`src/rtl/gray_ptr_rx_pkg.sv`:
```
// gray_ptr_rx_pkg
// Shared constants and helpers for the Gray-pointer receive path.
// Holds the default word width, the legal width and synchroniser-depth
// bounds, and the Gray-to-binary and popcount functions. Both functions
// work on a 16-bit word (the widest legal pointer); narrower callers
// zero-extend their operand first, which leaves the upper result bits zero.
package gray_ptr_rx_pkg;

  localparam int GRAY_DEFAULT_WIDTH  = 4;
  localparam int GRAY_MIN_WIDTH      = 2;
  localparam int GRAY_MAX_WIDTH      = 16;

  localparam int SYNC_DEFAULT_STAGES = 2;
  localparam int SYNC_MIN_STAGES     = 2;
  localparam int SYNC_MAX_STAGES     = 4;

  // Each binary bit is the XOR of its Gray bit and every Gray bit above it.
  function automatic logic [15:0] gray_to_bin(input logic [15:0] g);
    logic [15:0] b;
    b[15] = g[15];
    for (int i = 14; i >= 0; i--) begin
      b[i] = b[i+1] ^ g[i];
    end
    return b;
  endfunction

  function automatic logic [4:0] popcount16(input logic [15:0] v);
    logic [4:0] cnt;
    cnt = '0;
    for (int i = 0; i < 16; i++) begin
      cnt = cnt + {4'b0000, v[i]};
    end
    return cnt;
  endfunction

endpackage

```
`src/rtl/gray_ptr_rx_sync.sv`:
```
// gray_sync
// Multi-flop synchroniser for a Gray-coded word arriving from another
// clock domain. Only the last stage may be consumed by downstream logic.
// Ports:
//   clk    - receive clock, rising edge
//   resetn - asynchronous active-low reset, clears every stage
//   d      - Gray word, possibly asynchronous to clk
//   q      - synchronised Gray word (last stage)
module gray_sync
  import gray_ptr_rx_pkg::*;
#(
  parameter int WIDTH  = GRAY_DEFAULT_WIDTH,
  parameter int STAGES = SYNC_DEFAULT_STAGES
) (
  input  logic             clk,
  input  logic             resetn,
  input  logic [WIDTH-1:0] d,
  output logic [WIDTH-1:0] q
);

  if (STAGES < SYNC_MIN_STAGES || STAGES > SYNC_MAX_STAGES) begin : g_bad_stages
    $error("gray_sync: STAGES out of legal range");
  end

  logic [WIDTH-1:0] sync_q [STAGES];

  // Shift the incoming word through the chain; reset clears every stage so
  // the output starts at the legal Gray code zero.
  always_ff @(posedge clk or negedge resetn) begin
    if (!resetn) begin
      for (int i = 0; i < STAGES; i++) begin
        sync_q[i] <= '0;
      end
    end else begin
      sync_q[0] <= d;
      for (int i = 1; i < STAGES; i++) begin
        sync_q[i] <= sync_q[i-1];
      end
    end
  end

  assign q = sync_q[STAGES-1];

endmodule

```
`src/rtl/gray_ptr_rx.sv`:
```
// gray_ptr_rx
// Receives a Gray-coded pointer from an upstream Gray counter, synchronises
// it, decodes it to binary and classifies each change as a legal forward
// step (advance pulse, counted) or an illegal transition (sticky err).
// Ports:
//   clk     - receive clock, rising edge
//   resetn  - asynchronous active-low reset
//   gray_in - Gray-coded count, may be asynchronous to clk
//   clr_err - synchronous clear of err (a fault in the same cycle wins)
//   bin_out - registered binary decode of the synchronised value
//   advance - one-cycle pulse when bin_out steps forward by exactly one
//   err     - sticky illegal-transition flag
//   adv_cnt - saturating count of advance pulses
module gray_ptr_rx
  import gray_ptr_rx_pkg::*;
#(
  parameter int DATA_WIDTH  = GRAY_DEFAULT_WIDTH,
  parameter int SYNC_STAGES = SYNC_DEFAULT_STAGES
) (
  input  logic                  clk,
  input  logic                  resetn,
  input  logic [DATA_WIDTH-1:0] gray_in,
  input  logic                  clr_err,
  output logic [DATA_WIDTH-1:0] bin_out,
  output logic                  advance,
  output logic                  err,
  output logic [7:0]            adv_cnt
);

  if (DATA_WIDTH < GRAY_MIN_WIDTH || DATA_WIDTH > GRAY_MAX_WIDTH) begin : g_bad_width
    $error("gray_ptr_rx: DATA_WIDTH out of legal range");
  end

  localparam logic [DATA_WIDTH-1:0] STEP_ONE = {{(DATA_WIDTH-1){1'b0}}, 1'b1};

  logic [DATA_WIDTH-1:0] sync_last;
  logic [DATA_WIDTH-1:0] prev_gray_q;
  logic [15:0]           last_wide;
  logic [15:0]           flip_wide;
  logic [15:0]           dec_wide_unused_hi;
  logic [DATA_WIDTH-1:0] decoded_bin;
  logic [DATA_WIDTH-1:0] step;
  logic [4:0]            flips;
  logic                  step_one;
  logic                  set_err;

  gray_sync #(
    .WIDTH  (DATA_WIDTH),
    .STAGES (SYNC_STAGES)
  ) u_sync (
    .clk    (clk),
    .resetn (resetn),
    .d      (gray_in),
    .q      (sync_last)
  );

  // Widen to the package helper width; only the low DATA_WIDTH bits of the
  // decode carry information, the upper bits are always zero.
  always_comb begin
    last_wide = '0;
    flip_wide = '0;
    last_wide[DATA_WIDTH-1:0] = sync_last;
    flip_wide[DATA_WIDTH-1:0] = sync_last ^ prev_gray_q;
    dec_wide_unused_hi = gray_to_bin(last_wide);
    decoded_bin = dec_wide_unused_hi[DATA_WIDTH-1:0];
    flips = popcount16(flip_wide);
  end

  // Modular distance from the current output; wrap from all-ones to zero
  // naturally yields one. Anything other than zero or one is a fault, as is
  // a change touching more than one Gray bit.
  always_comb begin
    step     = decoded_bin - bin_out;
    step_one = (step == STEP_ONE);
    set_err  = ((step != '0) && !step_one) || (flips > 5'd1);
  end

  // Decode, pulse and error registers; a fault in the same cycle as clr_err
  // keeps err set.
  always_ff @(posedge clk or negedge resetn) begin
    if (!resetn) begin
      prev_gray_q <= '0;
      bin_out     <= '0;
      advance     <= 1'b0;
      err         <= 1'b0;
    end else begin
      prev_gray_q <= sync_last;
      bin_out     <= decoded_bin;
      advance     <= step_one;
      err         <= set_err | (err & ~clr_err);
    end
  end

  // Advance counter sticks at its maximum instead of wrapping.
  always_ff @(posedge clk or negedge resetn) begin
    if (!resetn) begin
      adv_cnt <= 8'd0;
    end else if (step_one && (adv_cnt != 8'hFF)) begin
      adv_cnt <= adv_cnt + 8'd1;
    end
  end

endmodule

```
`config.mk`:
```
export PLATFORM = ihp-sg13g2
export DESIGN_NAME = gray_ptr_rx
export DESIGN_NICKNAME = d
export VERILOG_FILES = /design/src/rtl/gray_ptr_rx_pkg.sv /design/src/rtl/gray_ptr_rx_sync.sv /design/src/rtl/gray_ptr_rx.sv
export SDC_FILE = /design/constraint.sdc
export NUM_CORES = 1
export LEC_CHECK = 0
export ABC_AREA = 0
export BUFFER_PORTS_ARGS = -buffer_cell sg13g2_buf_2
export CAP_MARGIN = 15
export CELL_PAD_IN_SITES_DETAIL_PLACEMENT = 1
export CELL_PAD_IN_SITES_GLOBAL_PLACEMENT = 1
export CORE_MARGIN = 24
export CORE_UTILIZATION = 30
export DETAILED_ROUTE_END_ITERATION = 16
export MAX_ROUTING_LAYER = Metal4
export PLACE_DENSITY = 0.57
export SLEW_MARGIN = 10
export SYNTH_ARGS = -nofsm -noshare
export SYNTH_HDL_FRONTEND = slang
export SYNTH_HIERARCHICAL = 1
export SYNTH_SLANG_ARGS = --single-unit
export TNS_END_PERCENT = 20
```
`constraint.sdc`:
```
create_clock -name clk -period 2.4 [get_ports clk]
set_input_delay 0.24 -clock clk [delete_from_list [all_inputs] [get_ports clk]]
set_output_delay 0.24 -clock clk [all_outputs]
set_load 0.05 [all_outputs]
```
Word level (Yosys, flattened, before mapping)
Cells that the tools add are included.
Widths: inputs -> output; s select.

word-level totals
  register bits = 26
  latch bits = 0
  bits in writable memories = 0
  bits in read-only memories = 0
  input port bits = 7
  memories = 0

operators by class
  add/subtract/negate cells = 5
  multipliers = 0
  div/mod/pow operators = 0
  order comparisons = 1
  equality and inequality tests = 2
  shift-type cells = 0
  muxes and demuxes = 0
  bitwise gates (word level) = 7
  reduce and logical (&&, ||, !) cells = 5

operators with widths
  kind                 number
  $add 8x1->8 const B  1
  $ne 8x8->1 const B   1
  $add 3x1->4          1
  $eq 4x1->1 const B   1
  $gt 4x1->1 const B   1
  $reduce_bool 4->1    1
  $sub 4x4->4          1
  $xor 4x4->4          1
  $add 2x1->3          1
  $xor 1x1->1          3
  $add 1x1->2          1
  $logic_and 1x1->1    2
  $and 1x1->1          1
  $logic_not 1->1      1
  $logic_or 1x1->1     1
  $not 1->1            1
  $or 1x1->1           1

Depth between registers and ports, before layout
Gate-level depths: netlist (run 1).

  depth in word-level cells = 9
  mapped depth = 8
  depth with buffers taken out = 6

Cells and area by module
The synthesis (run 1) kept the hierarchy.

modules (own cells, without submodules)
  module       times used  cells an instance  area each (um^2)  sequential area each (um^2)
  gray_ptr_rx  1           105                1769.0            832.8
  gray_sync    1           12                 420.9             391.9

Worst setup path before layout (run 1)
No wires, ideal clock.

  path type = reg2reg
  start = register bin_out[0]
  end = register adv_cnt[3]
  arrival = 1261 ps
  data required time = 2271 ps
  setup slack = 1010 ps
  cell stages (with the launch flop) = 8
  cell sequence = dfrbpq_1 -> buf_1 -> nand2_1 -> a21o_1 -> a221oi_1 -> nor4_2 -> nor4_1 -> xor2_1

on the way
  word-level cells in the longest chain between the ends = 3

ends and longest elaborated chain
  what                    RTL line           RTL
  from (decl)             gray_ptr_rx.sv:24  output logic [DATA_WIDTH-1:0] bin_out,
  from (signal assigned)  gray_ptr_rx.sv:88  bin_out <= decoded_bin;
  $sub 4x4->4             gray_ptr_rx.sv:73  step = decoded_bin - bin_out;
  $eq 4x1->1              gray_ptr_rx.sv:74  step_one = (step == STEP_ONE);
  $logic_and 1x1->1       gray_ptr_rx.sv:98  end else if (step_one && (adv_cnt != 8'hFF)) begin
  to (signal assigned)    gray_ptr_rx.sv:99  adv_cnt <= adv_cnt + 8'd1;
  to (decl)               gray_ptr_rx.sv:27  output logic [7:0] adv_cnt

Every way passes these cells.
A chain may end at the register's enable or synchronous reset.

Worst setup path in the final report (run 1)
  start = register u_sync.sync_q (netlist bit u_sync/q[2])
  end = register adv_cnt[3]

on the way
  word-level cells in the longest chain between the ends = 6

ends and longest elaborated chain
  what                               RTL line                RTL
  from (decl)                        gray_ptr_rx_sync.sv:25  logic [WIDTH-1:0] sync_q [STAGES];
  from (signal, indexed assignment)  gray_ptr_rx_sync.sv:37  sync_q[i] <= sync_q[i-1];
  $xor 1x1->1 (*)                    gray_ptr_rx_pkg.sv:22   b[i] = b[i+1] ^ g[i];
  $xor 1x1->1 (2 in a row)           gray_ptr_rx_pkg.sv:22
  $sub 4x4->4 (*)                    gray_ptr_rx.sv:73
  $eq 4x1->1 (*)                     gray_ptr_rx.sv:74
  $logic_and 1x1->1 (*)              gray_ptr_rx.sv:98

Every way passes the cells marked *; elsewhere a longest branch is shown, timed or not.

==> results.yml, run 1 <==
run_status:
  status: "finished clean"
clocking:
  cts_tree: "done"
  path_clk_slew_ns: 0.05
  ctsRootBufferMaster: "buf_4"
  clock_sinks: 25
  ctsResizeCount: 0
  clock_latency_ns: 0.19
  htreeDepth: 2
  postCtsSetupBuffers: 0
  cts_buffer_depth: 2
  cts_buffers: 5
  cts_hold_buf: 0
detailed_routing:
  drt-total-wl_microns: 3630
  drt-vias-per-instance: 5.99
  wl_per_cell_microns: 25.2
  detail-route-antenna-nets: 0
  firstDrtPassIters: 4
  drc: 0
  via_count: 863
  drt-initial-drc-count: 31
power:
  vdd_drop_max_uv: 3820
  leakage_nw: 269
  p_per_area_mw_per_mm2: 410
critical_path:
  worstPathArrival_ns: 1.53
  crit_fanout: 8
  path_delay_family: "simple AND/OR/NAND/NOR gates"
  rrSetupSlack_ns: 0.94
  required_ns: 2.47
  critPathCaptureType: "flip-flop"
  cp.buffers_inverters: 1
  crit_chain: "buf_1, xnor2_1, nand2b_1, a221oi_1, nor4_2, nor4_1, xor2_1"
  critPathKind: "reg2reg"
  cp-start-kind: "flip-flop"
  slowest_delay_ns: 0.35
  slowest_stage: "nor4_2"
yosys:
  postSynthNetCount: 124
  synth.area.top_cells: "dfrbpq_1 (56%), xnor2_1 (4.6%), xor2_1 (4.6%), mux2_1 (3.3%), nand2_1 (3.3%)"
  seq_area_frac_synth_pct: 55.9
  synth_top_area_cell: "dfrbpq_1"
  synth_cell_type_count: 25
  synth_area_sq_mm: 0.00219
  synthCells: 117
  avgSynthCellArea_sq_um: 18.7
  yosysTopAreaCellShare_pct: 55.9
  ys_warn_count: 4
  yosys_register_bits: 25
timing:
  hold_ws_ns: 0.132
  setup_violations: 0
  hold_violations: 0
  fanout_violations: 0
  drv_slew: 0
  worst_clock_skew_ns: 0.00254
  slew_headroom_pct: 84.5
  fmax_ghz: 0.683
  tns_ns: 0
  worstMarginPinSlew_ns: 0.388
  period_share_pct: 61.0
  period_minus_slack_ns: 1.46
  rsz0062_at_grt: "false"
grt:
  grt_max_degree: 9
  antenna_found_initial: 0
  grt_pass1_vias: 995
  grt_overflow: 0
  grtUsagemetal4_pct: 0.234
  track_usage_pct: 4.18
  use_metal3_pct: 5.10
  use_metal2_pct: 6.91
  grt-busiest-layer: "Metal2"
  grt_pass1_wl_microns: 5950
layout:
  syn_to_final_growth_pct: 10.5
  fin_util_pct: 35.7
  drive_gt1_share_pct: 18.8
  layout.nets: 150
  nFillCells: 483
  final_area_sq_mm: 0.00242
  num_antenna_cells: 0
worst_hold_path:
  hold_class: "in2reg"
floorplanning:
  core_area_sq_mm: 0.00678
  pin_count: 21
  die_w_microns: 133
  num_rows: 21
  die_h_microns: 133
  dieArea_sq_mm: 0.0178
  n_tap_cell: 0
  floorplan.initialDensity_pct: 32.3
placed_design:
  gp_congestion: 0.593
  hpwl_microns: 2870
  place_area_sq_mm: 0.00233
  port_buffers: 20
job:
  drv_cap: 0
-- final timing paths --
check | cells after the start | from | endpoint
worst min register to register | 0 | u_sync/sync_q[7] | u_sync/q[3]
worst max-delay path | 7 | u_sync/q[2] | adv_cnt[3]
max in group asynchronous | 3 | resetn | bin_out[2]
worst min-delay path | 1 | gray_in[0] | u_sync/sync_q[4]
min in group asynchronous | 1 | resetn | adv_cnt[2]
worst max register to register | 7 | u_sync/q[2] | adv_cnt[3]
-- layout make-up --
class	instances	area (sq um)	area share, %
Clock buffer	5	72.6	3.00
Inverter	6	32.7	1.35
Timing Repair Buffer	27	232	9.60
Sequential cell	25	1220	50.6
Clock inverter	3	16.3	0.675
Multi-Input combinational cell	78	842	34.8
-- cell usage after synthesis --
| master | instances |
|---|---|
| a21oi_1 | 3 |
| o21ai_1 | 7 |
| nand2b_1 | 8 |
| nand3_1 | 2 |
| xor2_1 | 7 |
| xnor2_1 | 7 |
| mux2_1 | 4 |
| or2_1 | 1 |
| a22oi_1 | 2 |
| buf_1 | 6 |
| and2_1 | 1 |
| nor2_1 | 4 |
| nor2b_1 | 4 |
| buf_8 | 2 |
| nor3_1 | 8 |
| inv_1 | 6 |
| a221oi_1 | 1 |
| nand3b_1 | 1 |
| nand4_1 | 2 |
| dfrbpq_1 | 25 |
| nor4_2 | 1 |
| nor4_1 | 2 |
| nand2_1 | 10 |
| nor3_2 | 1 |
| a21o_1 | 2 |
-- sequential cells by signal, indices dropped and copies added, names as in the netlist --
| name | cells |
|---|---|
| u_sync/sync_q | 4 |
| u_sync/q | 4 |
| err | 1 |
| bin_out | 4 |
| adv_cnt | 8 |
| advance | 1 |
| prev_gray_q | 3 |
-- routing by layer --
metal	up-vias	routed length, microns	share of wire (%)
Metal4	0	48	1.3
Metal2	393	1910	53
Metal1	462	-	-
Metal5	-	0	0
Metal3	8	1670	46
-- cells in the final DEF (no fill, tap or decap), drive strengths merged --
cell	count
buf	32
dfrbpq	25
nand2	10
inv	9
nor3	9
nand2b	8
xor2	7
xnor2	7
o21ai	7
nor2b	4
mux2	4
nor2	4
a21oi	3
nor4	3
nand3	2
a21o	2
nand4	2
a22oi	2
nand3b	1
and2	1
or2	1
a221oi	1
-- power breakdown --
part	internal, mW	switching, mW	total (mW)
Clock	0.0807	0.0875	0.168
Combinational	0.0617	0.126	0.187
Sequential	0.612	0.0253	0.638
Total	0.755	0.238	0.993
-- stage by stage --
step | instances | power, mW | setup slack, ns
finish | 144 | 0.993 | 0.935
global route | 144 | 1.04 | 0.772
global placement | 136 | 0.831 | 0.972
floorplan | 117 | 0.777 | 1.01
CTS | 144 | 1.01 | 0.902
detailed placement | 136 | 0.835 | 0.937
-- cell families after synthesis --
kind of cell | after synthesis | share of synthesized area, %
xor gates and xnor gates | 14 | 9.28
and+or+nand+nor | 45 | 18.9
AOI/OAI and AO/OA | 15 | 6.96
buffers and inverters | 14 | 5.63
muxes | 4 | 3.31
DFF | 25 | 55.9
Power figures use the tool's default switching activity.
==> run 2: changes to the inputs <==
--- a/config.mk
+++ b/config.mk
@@ -14,7 +14,7 @@
 export CORE_UTILIZATION = 30
 export DETAILED_ROUTE_END_ITERATION = 16
 export MAX_ROUTING_LAYER = Metal4
-export PLACE_DENSITY = 0.57
+export PLACE_DENSITY = 0.59
 export SLEW_MARGIN = 10
 export SYNTH_ARGS = -nofsm -noshare
 export SYNTH_HDL_FRONTEND = slang
==> constraint.sdc (replaced) <==
create_clock -name clk -period 1.2 [get_ports clk]
set_input_delay 0.12 -clock clk [delete_from_list [all_inputs] [get_ports clk]]
set_output_delay 0.12 -clock clk [all_outputs]
set_load 0.05 [all_outputs]
==> run 2 against run 1 <==
  * The run now ends with negative setup slack unresolved
  * Flip-flop and latch count is the same
  * Highest routed layer unchanged
  * Worst setup slack lost 1.0 ns
  * Die area unchanged
  * Register-to-register slack worse by 1.0 ns
  * Clock power rose by 110%
  * Non-clock buffer count up 24
  * Count of clock-buffer cells in the layout is the same
  * Wire length grew 16%
  * Critical path type unchanged
  * Sequential power increased by 100%
==> results.yml, run 2 (synthesis gave the netlist of run 1 again) <==
grt:
  grt-busiest-layer: "Metal2"
  grtUsagemetal4_pct: 0
  grt_pass1_vias: 1041
  use_metal3_pct: 5.44
  grt_overflow: 0
  grt_max_degree: 9
  antenna_found_initial: 0
  grt_pass1_wl_microns: 6390
  use_metal2_pct: 8.01
  track_usage_pct: 4.57
run_status:
  violations: "negative setup slack"
  status: "finished with violations"
layout:
  multi_input_area_sq_um: 902
  mostFrequentLayoutCells: "buf_2 (23), buf_1 (22), dfrbpq_1 (20), nand2_1 (10), inv_1 (9)"
  largest_reg_flops: 8
  drive_gt1_share_pct: 26.8
  syn_to_final_growth_pct: 25.0
  layout_commonest_cell: "buf_2"
  nFillCells: 478
  num_antenna_cells: 0
  top_register: "adv_cnt"
  layout.nets: 174
  ff_latch_area_sq_mm: 0.00123
critical_path:
  worstPathArrival_ns: 1.35
  critPathKind: "reg2reg"
  required_ns: 1.27
  r2r-end: "adv_cnt[3]"
  critPathCaptureType: "flip-flop"
  rr_worst_depth: 7
  crit_fanout: 8
  rrSetupSlack_ns: -0.07
  cp-start-kind: "flip-flop"
  r2r-start: "u_sync/q[2]"
floorplanning:
  die_h_microns: 133
  pin_count: 21
  floorplan.initialDensity_pct: 32.3
  n_tap_cell: 0
  num_rows: 21
  dieArea_sq_mm: 0.0178
  die_w_microns: 133
  core_area_sq_mm: 0.00678
timing:
  hold_ws_ns: 0.151
  worstMarginPinSlew_ns: 0.235
  period_minus_slack_ns: 1.27
  fanout_violations: 0
  drv_slew: 0
  fin_ws_ns: -0.0714
  hold_violations: 0
  period_share_pct: 106
  tns_ns: -0.312
  rsz0062_at_grt: "true"
  slew_headroom_pct: 90.6
  fmax_ghz: 0.787
  worst_clock_skew_ns: 0.00738
  setup_violations: 9
job:
  drv_cap: 0
power:
  vdd_drop_max_uv: 8210
  p_per_area_mw_per_mm2: 756
  total_power_mw: 2.07
  leakage_nw: 251
clocking:
  ctsRootBufferMaster: "buf_4"
  cts_buffer_depth: 2
  cts_tree: "done"
  path_clk_slew_ns: 0.05
  clock_sinks: 25
  clock_latency_ns: 0.20
  cts_buffers: 5
  htreeDepth: 2
detailed_routing:
  drt-total-wl_microns: 4200
  drt-vias-per-instance: 5.48
  detail-route-antenna-nets: 0
  drc: 0
  firstDrtPassIters: 3
  wl_per_cell_microns: 25.0
  via_count: 921
  drt-initial-drc-count: 37
placed_design:
  gp_congestion: 0.600
  port_buffers: 20
  hpwl_microns: 3100
worst_hold_path:
  hold_class: "in2async"
## run 2: cell types whose count changed in the layout (fill, tap and decap cells not counted), sizes merged
cell / previous run / this run
buf: 32 / 52
dlygate4sd3: 0 / 4
## run 2: what timing repair did
action | CTS | global route
setup buffers | 4 | 2
resized for setup | 6 | 5
hold endpoints to repair | 0 | 4
pin swaps | 4 | 3
hold buffers | 0 | 4
setup endpoints to repair | 8 | 9
## run 2: metrics by stage
stage / cell area [sq um] / cells / worst slack [ns] / utilization, %
CTS: 2630 / 162 / -0.0488 / 38.7
global placement: 2460 / 150 / -0.0912 / 36.2
floorplan: 2200 / 117 / -0.0737 / -
global route: 2740 / 168 / -0.136 / 40.4
detailed placement: 2460 / 150 / -0.130 / 36.2
finish: 2740 / 168 / -0.0714 / 40.4
## run 2: worst max path at each step
| stage | endpoint | depth (start not counted) | slack, ns | start |
|---|---|---|---|---|
| finish | adv_cnt[3] | 7 | -0.07 | u_sync/q[2] |
| global route | adv_cnt[6] | 7 | -0.14 | u_sync/q[2] |
| CTS | adv_cnt[3] | 7 | -0.05 | u_sync/q[2] |
| floorplan | adv_cnt[3] | 8 | -0.07 | u_sync/q[3] |
| detailed placement | adv_cnt[3] | 6 | -0.13 | u_sync/q[2] |
| global placement | adv_cnt[3] | 6 | -0.09 | u_sync/q[2] |
## run 2: per-layer routing
layer	part of all wire, %	wire, microns
Metal2	58	2420
Metal4	0.36	15
Metal3	42	1760
Metal5	0	0
## run 2: layout make-up
cell class	count	share of cell area, %
Inverter	6	1.19
Sequential cell	25	45.1
Clock inverter	3	0.596
Timing Repair Buffer	51	17.6
Clock buffer	5	2.65
Multi-Input combinational cell	78	32.9
## run 2: worst max-delay path, stage by stage (launching register included)
cell and delay, ns:
dfrbpq_2 0.22, xor2_1 0.21, nand4_1 0.16, o21ai_1 0.10, nor4_2 0.09, buf_8 0.10
nor4_2 0.14, xor2_1 0.13
## run 2: where the power goes
| part | switching (mW) | internal (mW) |
|---|---|---|
| Clock | 0.187 | 0.162 |
| Sequential | 0.0459 | 1.23 |
| Combinational | 0.283 | 0.163 |
| Total | 0.517 | 1.55 |
